===== src/rtl/channel_to_pixel_pkg.sv =====
// Shared widths and state encoding for channel_to_pixel and its divider.
// VGA_VER_RES mirrors the shared VGA header value.
package channel_to_pixel_pkg;

   localparam int VGA_VER_RES        = 480;
   localparam int RW                 = $clog2(VGA_VER_RES);
   localparam int MAX_CHAN_COUNT_DEF = 10;

   function automatic int chan_w(input int n);
      return (n > 1) ? $clog2(n) : 1;
   endfunction

   localparam int CW = chan_w(MAX_CHAN_COUNT_DEF);

   localparam logic [2:0] ST_IDLE = 3'd0;
   localparam logic [2:0] ST_DIV  = 3'd1;
   localparam logic [2:0] ST_MUL  = 3'd2;
   localparam logic [2:0] ST_CALC = 3'd3;
   localparam logic [2:0] ST_RESP = 3'd4;

endpackage


===== src/rtl/channel_to_pixel_seq_divider.sv =====
// Iterative restoring divider, one quotient bit per cycle, MSB first (W >= 2).
// Latency: W cycles after start; done flags the cycle that computes the last bit.
// Backpressure: none; quotient holds after the last bit until the next start.
module seq_divider #(
   parameter int W = 8
) (
   input  logic         clk,
   input  logic         rst_n,
   input  logic         start,
   input  logic [W-1:0] dividend,
   input  logic [W-1:0] divisor,
   output logic         done,
   output logic [W-1:0] quotient
);

   localparam int CNTW = $clog2(W + 1);

   logic            busy;
   logic [CNTW-1:0] cnt;
   logic [W-1:0]    dvsr;
   logic [W-1:0]    rem;
   logic [W:0]      trial;
   logic            ge;

   // The dividend is shifted out of the quotient register as quotient bits shift in.
   assign trial = {rem, quotient[W-1]};
   assign ge    = (trial >= {1'b0, dvsr});
   assign done  = busy && (cnt == CNTW'(1));

   always_ff @(posedge clk) begin
      if (!rst_n) begin
         busy     <= 1'b0;
         cnt      <= '0;
         dvsr     <= '0;
         rem      <= '0;
         quotient <= '0;
      end else if (start) begin
         busy     <= 1'b1;
         cnt      <= CNTW'(W);
         dvsr     <= divisor;
         rem      <= '0;
         quotient <= dividend;
      end else if (busy) begin
         rem      <= ge ? W'(trial - {1'b0, dvsr}) : trial[W-1:0];
         quotient <= {quotient[W-2:0], ge};
         cnt      <= cnt - CNTW'(1);
         if (cnt == CNTW'(1)) busy <= 1'b0;
      end
   end

endmodule


===== src/rtl/channel_to_pixel.sv =====
// Channel + sample -> band offset/height and screen row. Option macro: CHANNEL_TO_PIXEL_GAP_EN.
// Latency: miss 1 cycle, hit RW+SAMPLE_WIDTH+2 cycles after accept; one request in flight.
// Backpressure: req_ready only in IDLE; response held stable until rsp_ready.
module channel_to_pixel
   import channel_to_pixel_pkg::*;
#(
   parameter int MAX_CHAN_COUNT = MAX_CHAN_COUNT_DEF,
   parameter int OFFSET         = 0,
   parameter int SAMPLE_WIDTH   = 8
) (
   input  logic                              clk,
   input  logic                              rst_n,
   input  logic [MAX_CHAN_COUNT-1:0]         channel_enable,
   input  logic                              req_valid,
   output logic                              req_ready,
   input  logic [chan_w(MAX_CHAN_COUNT)-1:0] req_channel,
   input  logic [SAMPLE_WIDTH-1:0]           req_sample,
   output logic                              rsp_valid,
   input  logic                              rsp_ready,
   output logic                              rsp_hit,
   output logic [RW-1:0]                     rsp_row,
   output logic [RW-1:0]                     rsp_offset,
   output logic [RW-1:0]                     rsp_height
);

   localparam int CH_W = chan_w(MAX_CHAN_COUNT);
   localparam int NW   = $clog2(MAX_CHAN_COUNT + 1);
   localparam int SW   = SAMPLE_WIDTH;
   localparam int PW   = SW + RW;
   localparam int MW   = (SW > 1) ? $clog2(SW) : 1;

   if (((VGA_VER_RES - OFFSET) / MAX_CHAN_COUNT) < 2) begin : g_height_chk
      $error("channel_to_pixel: band height below 2 rows for MAX_CHAN_COUNT channels");
   end

   logic [2:0]    state;
   logic [NW-1:0] cnt_c, vis_c, vis_q;
   logic          chan_en_c, hit_c, accept;
   logic          div_done;
   logic [RW-1:0] height, dh, off_c, row_c;
   logic [SW-1:0] sample_sh;
   logic [PW-1:0] acc;
   logic [MW-1:0] mcnt;

   assign req_ready = (state == ST_IDLE);
   assign rsp_valid = (state == ST_RESP);
   assign accept    = req_ready && req_valid;

   always_comb begin
      cnt_c     = '0;
      vis_c     = '0;
      chan_en_c = 1'b0;
      for (int i = 0; i < MAX_CHAN_COUNT; i++) begin
         if (channel_enable[i]) begin
            cnt_c = cnt_c + NW'(1);
            if (CH_W'(i) < req_channel) vis_c = vis_c + NW'(1);
            if (CH_W'(i) == req_channel) chan_en_c = 1'b1;
         end
      end
      hit_c = chan_en_c && (cnt_c != '0);
   end

   seq_divider #(.W(RW)) u_div (
      .clk      (clk),
      .rst_n    (rst_n),
      .start    (accept && hit_c),
      .dividend (RW'(VGA_VER_RES - OFFSET)),
      .divisor  ({{(RW-NW){1'b0}}, cnt_c}),
      .done     (div_done),
      .quotient (height)
   );

`ifdef CHANNEL_TO_PIXEL_GAP_EN
   assign dh = height - RW'(1);
`else
   assign dh = height;
`endif

   // acc[PW-1:SW] is the scaled sample, always below dh, so the row stays inside the band.
   assign off_c = RW'(OFFSET) + height * {{(RW-NW){1'b0}}, vis_q};
   assign row_c = off_c + dh - RW'(1) - acc[PW-1:SW];

   always_ff @(posedge clk) begin
      if (!rst_n) begin
         state      <= ST_IDLE;
         rsp_hit    <= 1'b0;
         rsp_row    <= '0;
         rsp_offset <= '0;
         rsp_height <= '0;
         vis_q      <= '0;
         sample_sh  <= '0;
         acc        <= '0;
         mcnt       <= '0;
      end else begin
         case (state)
            ST_IDLE: begin
               if (req_valid) begin
                  rsp_hit    <= 1'b0;
                  rsp_row    <= '0;
                  rsp_offset <= '0;
                  rsp_height <= '0;
                  vis_q      <= vis_c;
                  sample_sh  <= req_sample;
                  acc        <= '0;
                  mcnt       <= MW'(SW - 1);
                  state      <= hit_c ? ST_DIV : ST_RESP;
               end
            end
            ST_DIV: begin
               if (div_done) state <= ST_MUL;
            end
            ST_MUL: begin
               // MSB-first shift-add: acc = acc*2 + bit*dh.
               acc       <= {acc[PW-2:0], 1'b0} + (sample_sh[SW-1] ? PW'(dh) : '0);
               sample_sh <= sample_sh << 1;
               if (mcnt == '0) state <= ST_CALC;
               else            mcnt  <= mcnt - MW'(1);
            end
            ST_CALC: begin
               rsp_hit    <= 1'b1;
               rsp_row    <= row_c;
               rsp_offset <= off_c;
               rsp_height <= height;
               state      <= ST_RESP;
            end
            ST_RESP: begin
               if (rsp_ready) state <= ST_IDLE;
            end
            default: state <= ST_IDLE;
         endcase
      end
   end

endmodule


===== config.mk =====
export PLATFORM = asap7
export DESIGN_NAME = channel_to_pixel
export DESIGN_NICKNAME = d
export VERILOG_FILES = /design/src/rtl/channel_to_pixel_pkg.sv /design/src/rtl/channel_to_pixel_seq_divider.sv /design/src/rtl/channel_to_pixel.sv
export SDC_FILE = /design/constraint.sdc
export NUM_CORES = 1
export LEC_CHECK = 0
export BUFFER_PORTS_ARGS = -buffer_cell BUFx4_ASAP7_75t_R
export CORE_MARGIN = 1.5
export CORE_UTILIZATION = 46
export CORNER = BC
export CTS_CLUSTER_SIZE = 20
export DETAILED_ROUTE_END_ITERATION = 16
export PLACE_DENSITY = 0.77
export SYNTH_ARGS = -nofsm -noshare
export SYNTH_HDL_FRONTEND = slang
export SYNTH_SLANG_ARGS = --single-unit
export TNS_END_PERCENT = 50

===== constraint.sdc =====
# times in ps, capacitances in fF
create_clock -name clk -period 1130 [get_ports clk]
set_input_delay 113 -clock clk [delete_from_list [all_inputs] [get_ports clk]]
set_output_delay 113 -clock clk [all_outputs]
set_load 0.5 [all_outputs]

==> flow_summary.ini, run 1 <==
[cts]
clk_pin_slew_worst_paths_ps = 21
cts_resized = 0
clock_path_buffers = 2
clockRootBuffer = BUFx4
cts_inserted_buffers = 9
cts_hold_buf = 0
postCtsSetupRepairBufs = 0
ctsHtreeMaxLevel = 3
cts_tree = done
clk_latency_ps = 50
clock-sinks = 90

[placed_design]
place_inst = 901
gp_congestion = 0.5588
hpwl_um = 1288
io_buffers = 55

[sta]
clock.fmax_ghz = 1.656
slew_headroom_pct = 32.60
rsz0062_at_grt = no
slew_viol_final = 0
finalSetupViolCount = 0
period_needed_ps = 604.0
tightest_slew_ps = 215.7
fin_crit_sh_pct = 53.45
tns_ps = 0
fin_skew_ps = 3.867
hold_viol = 0

[synth]
synthTopCellsByCount = INVx1, DFFHQNx1, AND2x2
yosysTopAreaCell = DFFHQNx1
synth.cell_area_sq_um = 97.35
synth.net_count = 857
synth_most_common_cell = INVx1
synth_area_per_cell_sq_um = 0.1226
ys_warn_count = 1
synth_ff_type = DFFHQNx1
synthTopCellsByArea = DFFHQNx1, FAx1, AND2x2
synthCells = 794
ys_seq_area_share_pct = 26.96
synth-async-reset-ratio_pct = 0
ys_seq_elements = 90
ys_types = 45
netlist.area_leader.share_pct = 26.96

[pwr]
power-per-cell-area_mw_per_mm2 = 4703
p_leak_nw = 70.58
finalPower_uw = 487.6
ir_worst_vdd_mv = 1.080

[floorplan]
rows = 53
die_y_um = 17.55
die_area_sq_um = 307.9
die_w_um = 17.55
pin_count = 56
core_sq_um = 207.9
start_util_pct = 46.83

[detailed_routing]
m4WireLength_um = 174
first_pass_iters = 4
drcViolationCount = 0
via_per_inst = 7.132
wirelength_um = 1724
ant_nets = 0
wirelength_m2_um = 689
routedWlPerCell_um = 1.880
route.m3.wl_um = 827
drtIter0Drc = 159
detailroute.via_count = 6540

[critical_path]
crit_type = flip-flop to flip-flop
path_max_fanout = 10
worst_path_max_delay_cell = FAx1
critical_path_arrival_ps = 647
path_cells = NOR2x1 > XNOR2x2 > XNOR2x2 > FAx1 > FAx1 > XOR2x2 > XNOR2x2 > FAx1 > FAx1 > INVx1 > FAx1 > FAx1 > INVx1 > FAx1 > XNOR2x2 > XNOR2x2 > OR3x1 > AOI21x1 > OR3x1
worstSetupEndpointType = flip-flop
start_kind = flip-flop
crit_path_frequent_cell = FAx1
critPathBufInv = 2
cp_slowest_stage_delay_ps = 88
worstPathRequired_ps = 1173
critical_path.top_delay_family = adder cells

[grt]
grt_start_max_net_pins = 70
grt_first_pass_wirelength_um = 2835
grt_use_total_pct = 6.962
grt_overflow = 0
grt_pass1_vias = 5898

[job]
max_cap_violations = 0

[status]
status = finished, final reports clean

[layout]
nets = 869
n_antenna_cell = 0
instances_no_fill = 917
utilization_pct = 49.88
area_growth_pct = 6.499
drive_gt1_share_pct = 37.24

[min_path]
hold_class = flip-flop to flip-flop
## per-layer routing
layer	vias up	part of all wire (%)	global-route usage [%]
M2	3586	40	17.00
M4	28	10	1.982
M3	367	48	13.40
M7	-	0	0
M1	2559	-	-
M6	0	0	0
M5	0	1.9	1.543
## cell type report
cell class	instances	area, sq um
inverters	111	4.870
repair buffers	55	5.613
flip-flops and latches	90	26.24
clock buffers	12	1.502
well taps	106	3.091
multi-input cells	539	61.76
clock inverters	4	0.5978
fillers	1042	104.2
## report_power, final
group	leakage, nW	switching (mW)	internal (mW)
Clock	1.52	0.0444	0.0358
Combinational	54.3	0.114	0.116
Sequential	14.8	0.0301	0.147
Total	70.6	0.189	0.299
## layout by cell type (no fill, tap or decap), types with 7 or more instances in the layout
cell	synthesis	layout
INVx1	110	110
BUFx4	0	64
FAx1	37	37
AO22x1	7	7
NAND2x1	35	35
AND2x2	65	65
XOR2x2	17	17
OR3x1	33	33
OA211x2	27	27
AO32x1	12	12
DFFHQNx1	90	90
AO21x1	37	37
MAJx2	15	15
XNOR2x2	34	34
OR2x2	20	20
OA21x2	41	41
AND3x1	41	41
NOR2x1	41	41
AOI21x1	15	15
AND4x1	12	12
AOI211x1	12	12
## registers in the layout, summed over array words and instances, names as in the netlist, 3 cells and up
| signal | count |
|---|---|
| acc | 17 |
| mcnt | 3 |
| rsp_height | 9 |
| rsp_offset | 9 |
| rsp_row | 9 |
| sample_sh | 8 |
| state | 3 |
| u_div.cnt | 4 |
| u_div.dvsr | 4 |
| u_div.quotient | 9 |
| u_div.rem | 9 |
| vis_q | 4 |
## path summary, 6_finish.rpt
check                                    to  slack (ps)  depth (start not counted)                      startpoint
hold / removal    sample_sh[1]$_SDFFE_PN0P_          40                          1       sample_sh[1]$_SDFFE_PN0P_
setup reg to reg    rsp_row[8]$_SDFFE_PN0P_         526                         19  u_div.quotient[2]$_SDFFE_PP0P_
hold reg to reg   sample_sh[1]$_SDFFE_PN0P_          40                          1       sample_sh[1]$_SDFFE_PN0P_
setup / recovery    rsp_row[8]$_SDFFE_PN0P_         526                         19  u_div.quotient[2]$_SDFFE_PP0P_
## kinds of logic (layout without fill, tap and decap cells)
family,after synthesis,in the layout,share of synthesized area (%)
and+or+nand+nor,264,264,24.65
xor gates and xnor gates,56,56,9.301
AOI/OAI and AO/OA,167,167,19.71
buffers and inverters,165,182,9.600
DFF,90,90,26.96
adders and majority gates,52,52,9.780
## stage by stage
step	hold WS, ps	area [sq um]	setup WS (ps)
floorplan	38.22	97.35	577.7
global placement	39.45	101.6	535.2
detailed placement	39.38	101.6	522.8
CTS	39.99	103.7	525.9
global route	40.77	103.7	503.5
finish	39.85	103.7	526.0
Power figures use the tool's default switching activity.
==> run 2: changes to the inputs <==
clock period = 620 ps   (was 1130 ps; I/O delays follow)
==> flow_summary.ini, run 2 (synthesis gave the netlist of run 1 again) <==
[cts]
clk_pin_slew_worst_paths_ps = 22
cts_inserted_buffers = 9
ctsHtreeMaxLevel = 3
cts_tree = done
clk_latency_ps = 50
clock-sinks = 90
cts_hold_buf = 0
postCtsSetupRepairBufs = 0
cts_resized = 0
clockRootBuffer = BUFx4
clock_path_buffers = 2

[grt]
grt_use_total_pct = 6.918
grt_start_max_net_pins = 70
grt_overflow = 0
grt_first_pass_wirelength_um = 2810
grt_pass1_vias = 5859

[placed_design]
post-place-ws_ps = 49.54
hpwl_um = 1284
gp_congestion = 0.5656
io_buffers = 55

[critical_path]
worst_path_max_delay_cell = FAx1
critical_path.top_delay_family = adder cells
crit_type = flip-flop to flip-flop
worstSetupEndpointType = flip-flop
worstPathRequired_ps = 662
path_cells = NOR2x1 > XNOR2x2 > XNOR2x2 > FAx1 > FAx1 > XOR2x2 > XNOR2x2 > FAx1 > FAx1 > INVx1 > FAx1 > FAx1 > INVx1 > FAx1 > XNOR2x2 > XNOR2x2 > OR3x1 > AOI21x1 > OR3x1
crit_path_frequent_cell = FAx1
critical_path_arrival_ps = 610
path_max_fanout = 7
start_kind = flip-flop
critPathBufInv = 2
cp_slowest_stage_delay_ps = 86

[sta]
tightest_slew_ps = 214.6
tns_ps = 0
fin_skew_ps = 3.329
fin_crit_sh_pct = 91.57
clock.fmax_ghz = 1.761
fin_ws_ps = 52.27
slew_headroom_pct = 32.94
hold_viol = 0
rsz0062_at_grt = no
period_needed_ps = 567.7
finalSetupViolCount = 0
slew_viol_final = 0

[detailed_routing]
ant_nets = 0
route.m3.wl_um = 847
m4WireLength_um = 136
wirelength_m2_um = 699
routedWlPerCell_um = 1.852
wirelength_um = 1715
drtIter0Drc = 205
drcViolationCount = 0
detailroute.via_count = 6530
first_pass_iters = 4
via_per_inst = 7.052

[layout]
top_register = acc
area_growth_pct = 8.042
largest_reg_flops = 17
nets = 878
fillers = 1019
most-common-layout-cells = INVx1, DFFHQNx1, AND2x2
drive_gt1_share_pct = 37.93
n_antenna_cell = 0
final_common_cell = INVx1

[floorplan]
core_sq_um = 207.9
die_y_um = 17.55
pin_count = 56
rows = 53
start_util_pct = 46.83
die_w_um = 17.55
die_area_sq_um = 307.9

[status]
status = finished, final reports clean

[min_path]
hold_class = flip-flop to flip-flop

[job]
max_cap_violations = 0

[pwr]
power-per-cell-area_mw_per_mm2 = 8928
switching_share_pct = 36.84
intPower_uw = 593.1
power_frac_clock_pct = 20.0
pwr-share-seq_pct = 32.6
ir_worst_vdd_mv = 2.282
comb_power_share_pct = 47.4
power.switching_uw = 345.9
p_leak_nw = 72.53
[run 2: cell types whose count changed in the layout (fill, tap and decap cells not counted), sizes merged]
cell,delta
INV,-2
BUF,+11
[run 2: routing by layer]
layer	part of all wire, %	track usage (%)
M7	0	0
M6	0	0
M5	1.9	1.662
M4	7.9	1.624
M3	49	13.77
M2	41	16.56
[run 2: stage by stage]
step	utilization, %	instance area [sq um]	std cells	power, mW	hold slack, ps
2_1_floorplan	-	97.35	794	0.7242	38.22
4_1_cts	50.60	105.2	926	0.9406	40.04
5_1_grt	50.60	105.2	926	0.9674	41.33
3_3_place_gp	49.25	102.4	910	0.7569	39.34
6_report	50.60	105.2	926	0.9391	39.74
3_5_place_dp	49.25	102.4	910	0.7603	39.23
[run 2: worst reg2reg max path, stage delays in order (launching register included)]
cell and delay, ps:
DFFHQNx1 43, NOR2x1 16, XNOR2x2 23, XNOR2x2 27, FAx1 87, FAx1 43, XOR2x2 34, XNOR2x2 28
FAx1 49, FAx1 26, INVx1 13, FAx1 24, FAx1 21, INVx1 16, FAx1 16, XNOR2x2 25
XNOR2x2 25, OR3x1 23, AOI21x1 10, OR3x1 12
[run 2: worst paths after layout]
check / slack [ps] / start / end / depth (start not counted)
setup / recovery: 52 / vis_q[1]$_SDFFE_PN0P_ / rsp_row[8]$_SDFFE_PN0P_ / 19
hold / removal: 40 / sample_sh[1]$_SDFFE_PN0P_ / sample_sh[1]$_SDFFE_PN0P_ / 1
setup reg to reg: 52 / vis_q[1]$_SDFFE_PN0P_ / rsp_row[8]$_SDFFE_PN0P_ / 19
hold reg to reg: 40 / sample_sh[1]$_SDFFE_PN0P_ / sample_sh[1]$_SDFFE_PN0P_ / 1
[run 2: final cells by class]
type                    instances  area [sq um]  share of cell area (%)
clock buffers                  14         2.420                   2.301
clock inverters                 2        0.3937                  0.3743
inverters                     111         4.870                   4.630
multi-input cells             539         61.76                   58.72
flip-flops and latches         90         26.24                   24.95
well taps                     106         3.091                   2.939
repair buffers                 64         6.401                   6.085
[run 2: power by group through the flow]
| stage | logic, mW | clock network, mW | registers (mW) |
|---|---|---|---|
| floorplan | 0.430 | 0 | 0.295 |
| global placement | 0.442 | 0 | 0.315 |
| detailed placement | 0.445 | 0 | 0.316 |
| CTS | 0.446 | 0.189 | 0.306 |
| global route | 0.465 | 0.194 | 0.308 |
| finish | 0.445 | 0.188 | 0.306 |
==> run 3: changes to the inputs <==
CORE_UTILIZATION = 45   (was 46)
PLACE_DENSITY = 0.75   (was 0.77)
SYNTH_HIERARCHICAL = 1   (was not set)
SYNTH_MINIMUM_KEEP_SIZE = 0   (was not set)
==> flow_summary.ini, run 3 <==
[synth]
ys_warn_count = 33
synth.cell_area_sq_um = 104.9
synthTopCellsByArea = DFFHQNx1, AND2x2, FAx1
synthTopCellsByCount = INVx1, AND2x2, DFFHQNx1
synth-async-reset-ratio_pct = 0
synthCells = 867
ys_types = 52
yosysTopAreaCell = DFFHQNx1
synth_area_per_cell_sq_um = 0.1210
netlist.area_leader.share_pct = 26.40
ys_seq_area_share_pct = 26.40
synth_ff_type = DFFHQNx1
ys_seq_elements = 95
synth_most_common_cell = INVx1

[detailed_routing]
wirelength_um = 1820
first_pass_iters = 4
detailroute.via_count = 7041
ant_nets = 0
routedWlPerCell_um = 1.798
wirelength_m2_um = 780
drtIter0Drc = 188
drcViolationCount = 0
m4WireLength_um = 143
route.m3.wl_um = 861
via_per_inst = 6.958

[critical_path]
worst_path_max_delay_cell = FAx1
critical_path.top_delay_family = adder cells
worstSetupStartpoint = vis_q[1]$_SDFFE_PN0P_
path_max_fanout = 9
crit_path_frequent_cell = FAx1
start_kind = flip-flop
worst-r2r-cell-count = 19
cp_slowest_stage_delay_ps = 68
worstSetupEndpointType = flip-flop
path_depth = 19
critical_path_arrival_ps = 625
worstPathRequired_ps = 662
worstReg2RegStart = vis_q[1]$_SDFFE_PN0P_
crit_type = flip-flop to flip-flop
endpoint = rsp_row[8]$_SDFFE_PN0P_
worstReg2RegEnd = rsp_row[8]$_SDFFE_PN0P_
r2r_setup_slack_ps = 37
path_cells = INVx1 > AND2x2 > XNOR2x2 > XNOR2x2 > FAx1 > FAx1 > FAx1 > FAx1 > FAx1 > INVx1 > FAx1 > INVx1 > FAx1 > FAx1 > XNOR2x2 > XNOR2x2 > XNOR2x2 > OAI22x1 > AND2x2
critPathBufInv = 3

[floorplan]
start_util_pct = 45.58
pin_count = 56
core_sq_um = 230.2
die_w_um = 18.27
rows = 56
die_y_um = 18.27
die_area_sq_um = 333.8

[layout]
most-common-layout-cells = INVx1, AND2x2, DFFHQNx1
stdcell_area_sq_um = 111.7
final_common_cell = INVx1
largest_reg_flops = 17
top_register = acc
area_growth_pct = 6.418
n_antenna_cell = 0
nets = 958
drive_gt1_share_pct = 37.67

[placed_design]
io_buffers = 55
hpwl_um = 1337
gp_congestion = 0.5698
placed_area_sq_um = 110.0

[cts]
cts_inserted_buffers = 9
clk_pin_slew_worst_paths_ps = 23
clock_path_buffers = 2
clk_latency_ps = 51
cts_resized = 0
postCtsSetupRepairBufs = 0
cts_tree = done
clockRootBuffer = BUFx4
clock-sinks = 95
cts_hold_buf = 0
ctsHtreeMaxLevel = 3

[pwr]
finalPower_uw = 671.1
ir_worst_vdd_mv = 1.827
p_leak_nw = 76.87
power-per-cell-area_mw_per_mm2 = 6009

[sta]
fin_skew_ps = 4.163
clock.fmax_ghz = 1.716
whs_ps = 40.14
fin_crit_sh_pct = 93.98
slew_viol_final = 0
tns_ps = 0
hold_viol = 0
tightest_slew_ps = 313.0
slew_headroom_pct = 2.190
rsz0062_at_grt = no
finalSetupViolCount = 0
period_needed_ps = 582.7

[grt]
grt_first_pass_wirelength_um = 3052
grt_pass1_vias = 6471
grt_use_total_pct = 6.698
grt_start_max_net_pins = 89
grt_overflow = 0

[status]
status = finished, final reports clean

[job]
max_cap_violations = 0

[min_path]
min_from = req_sample[0]
hold_class = input pin to flip-flop
==> run 3: cells by family (layout without fill, tap and decap cells) <==
logic type	after synthesis	after routing	synth area share, %
buf+inv	182	203	9.794
other cells	2	14	0.08336
simple gates	297	297	26.08
xor+xnor	56	56	8.655
fa+ha+maj	50	50	8.822
compound gates	185	185	20.17
flops	95	95	26.40
==> run 3: worst register-to-register path: cells and delay by family (launching register included) <==
kind            cells  stage delay [ps]
buf+inv             3               51
simple gates        2               49
fa+ha+maj           8              302
flops               1               45
xor+xnor            5              120
compound gates      1               10
==> run 3: final cells by class <==
class / instances / area (sq um)
fillers: 1158 / 118.6
well taps: 112 / 3.266
clock buffers: 12 / 1.298
multi-input cells: 588 / 66.88
flip-flops and latches: 95 / 27.70
inverters: 129 / 5.701
repair buffers: 58 / 5.876
tie cells: 14 / 0.6124
clock inverters: 4 / 0.3499
==> run 3: how the worst min path moves through the flow <==
stage / to / cells past startpoint / slack, ps
floorplan: rsp_row[8]$_SDFFE_PN0P_ / 2 / 47
global placement: rsp_row[8]$_SDFFE_PN0P_ / 2 / 48
detailed placement: rsp_row[8]$_SDFFE_PN0P_ / 2 / 48
CTS: sample_sh[0]$_SDFFE_PN0P_ / 3 / 39
global route: sample_sh[0]$_SDFFE_PN0P_ / 3 / 37
finish: sample_sh[0]$_SDFFE_PN0P_ / 3 / 40
==> run 3: through the flow <==
step	setup WS, ps	instances	utilization [%]
final	37.30	1012	48.51
after global routing	13.67	1012	48.51
after CTS	36.00	1012	48.51
after detailed placement	33.69	996	47.79
after global placement	45.59	996	47.79
after floorplan	62.82	879	-
==> run 3: power by group <==
part	switching, mW	internal [mW]	total (mW)	leakage (nW)
Sequential	0.0138	0.247	0.261	15.6
Clock	0.0837	0.0542	0.138	1.26
Combinational	0.139	0.133	0.272	60.0
==> run 3: metal layers <==
layer  track usage, %  part of all wire, %
M2              16.72                   43
M3              12.72                   47
M4              1.379                  7.9
M5              1.799                  1.9
M6                  0                    0
M7                  0                    0
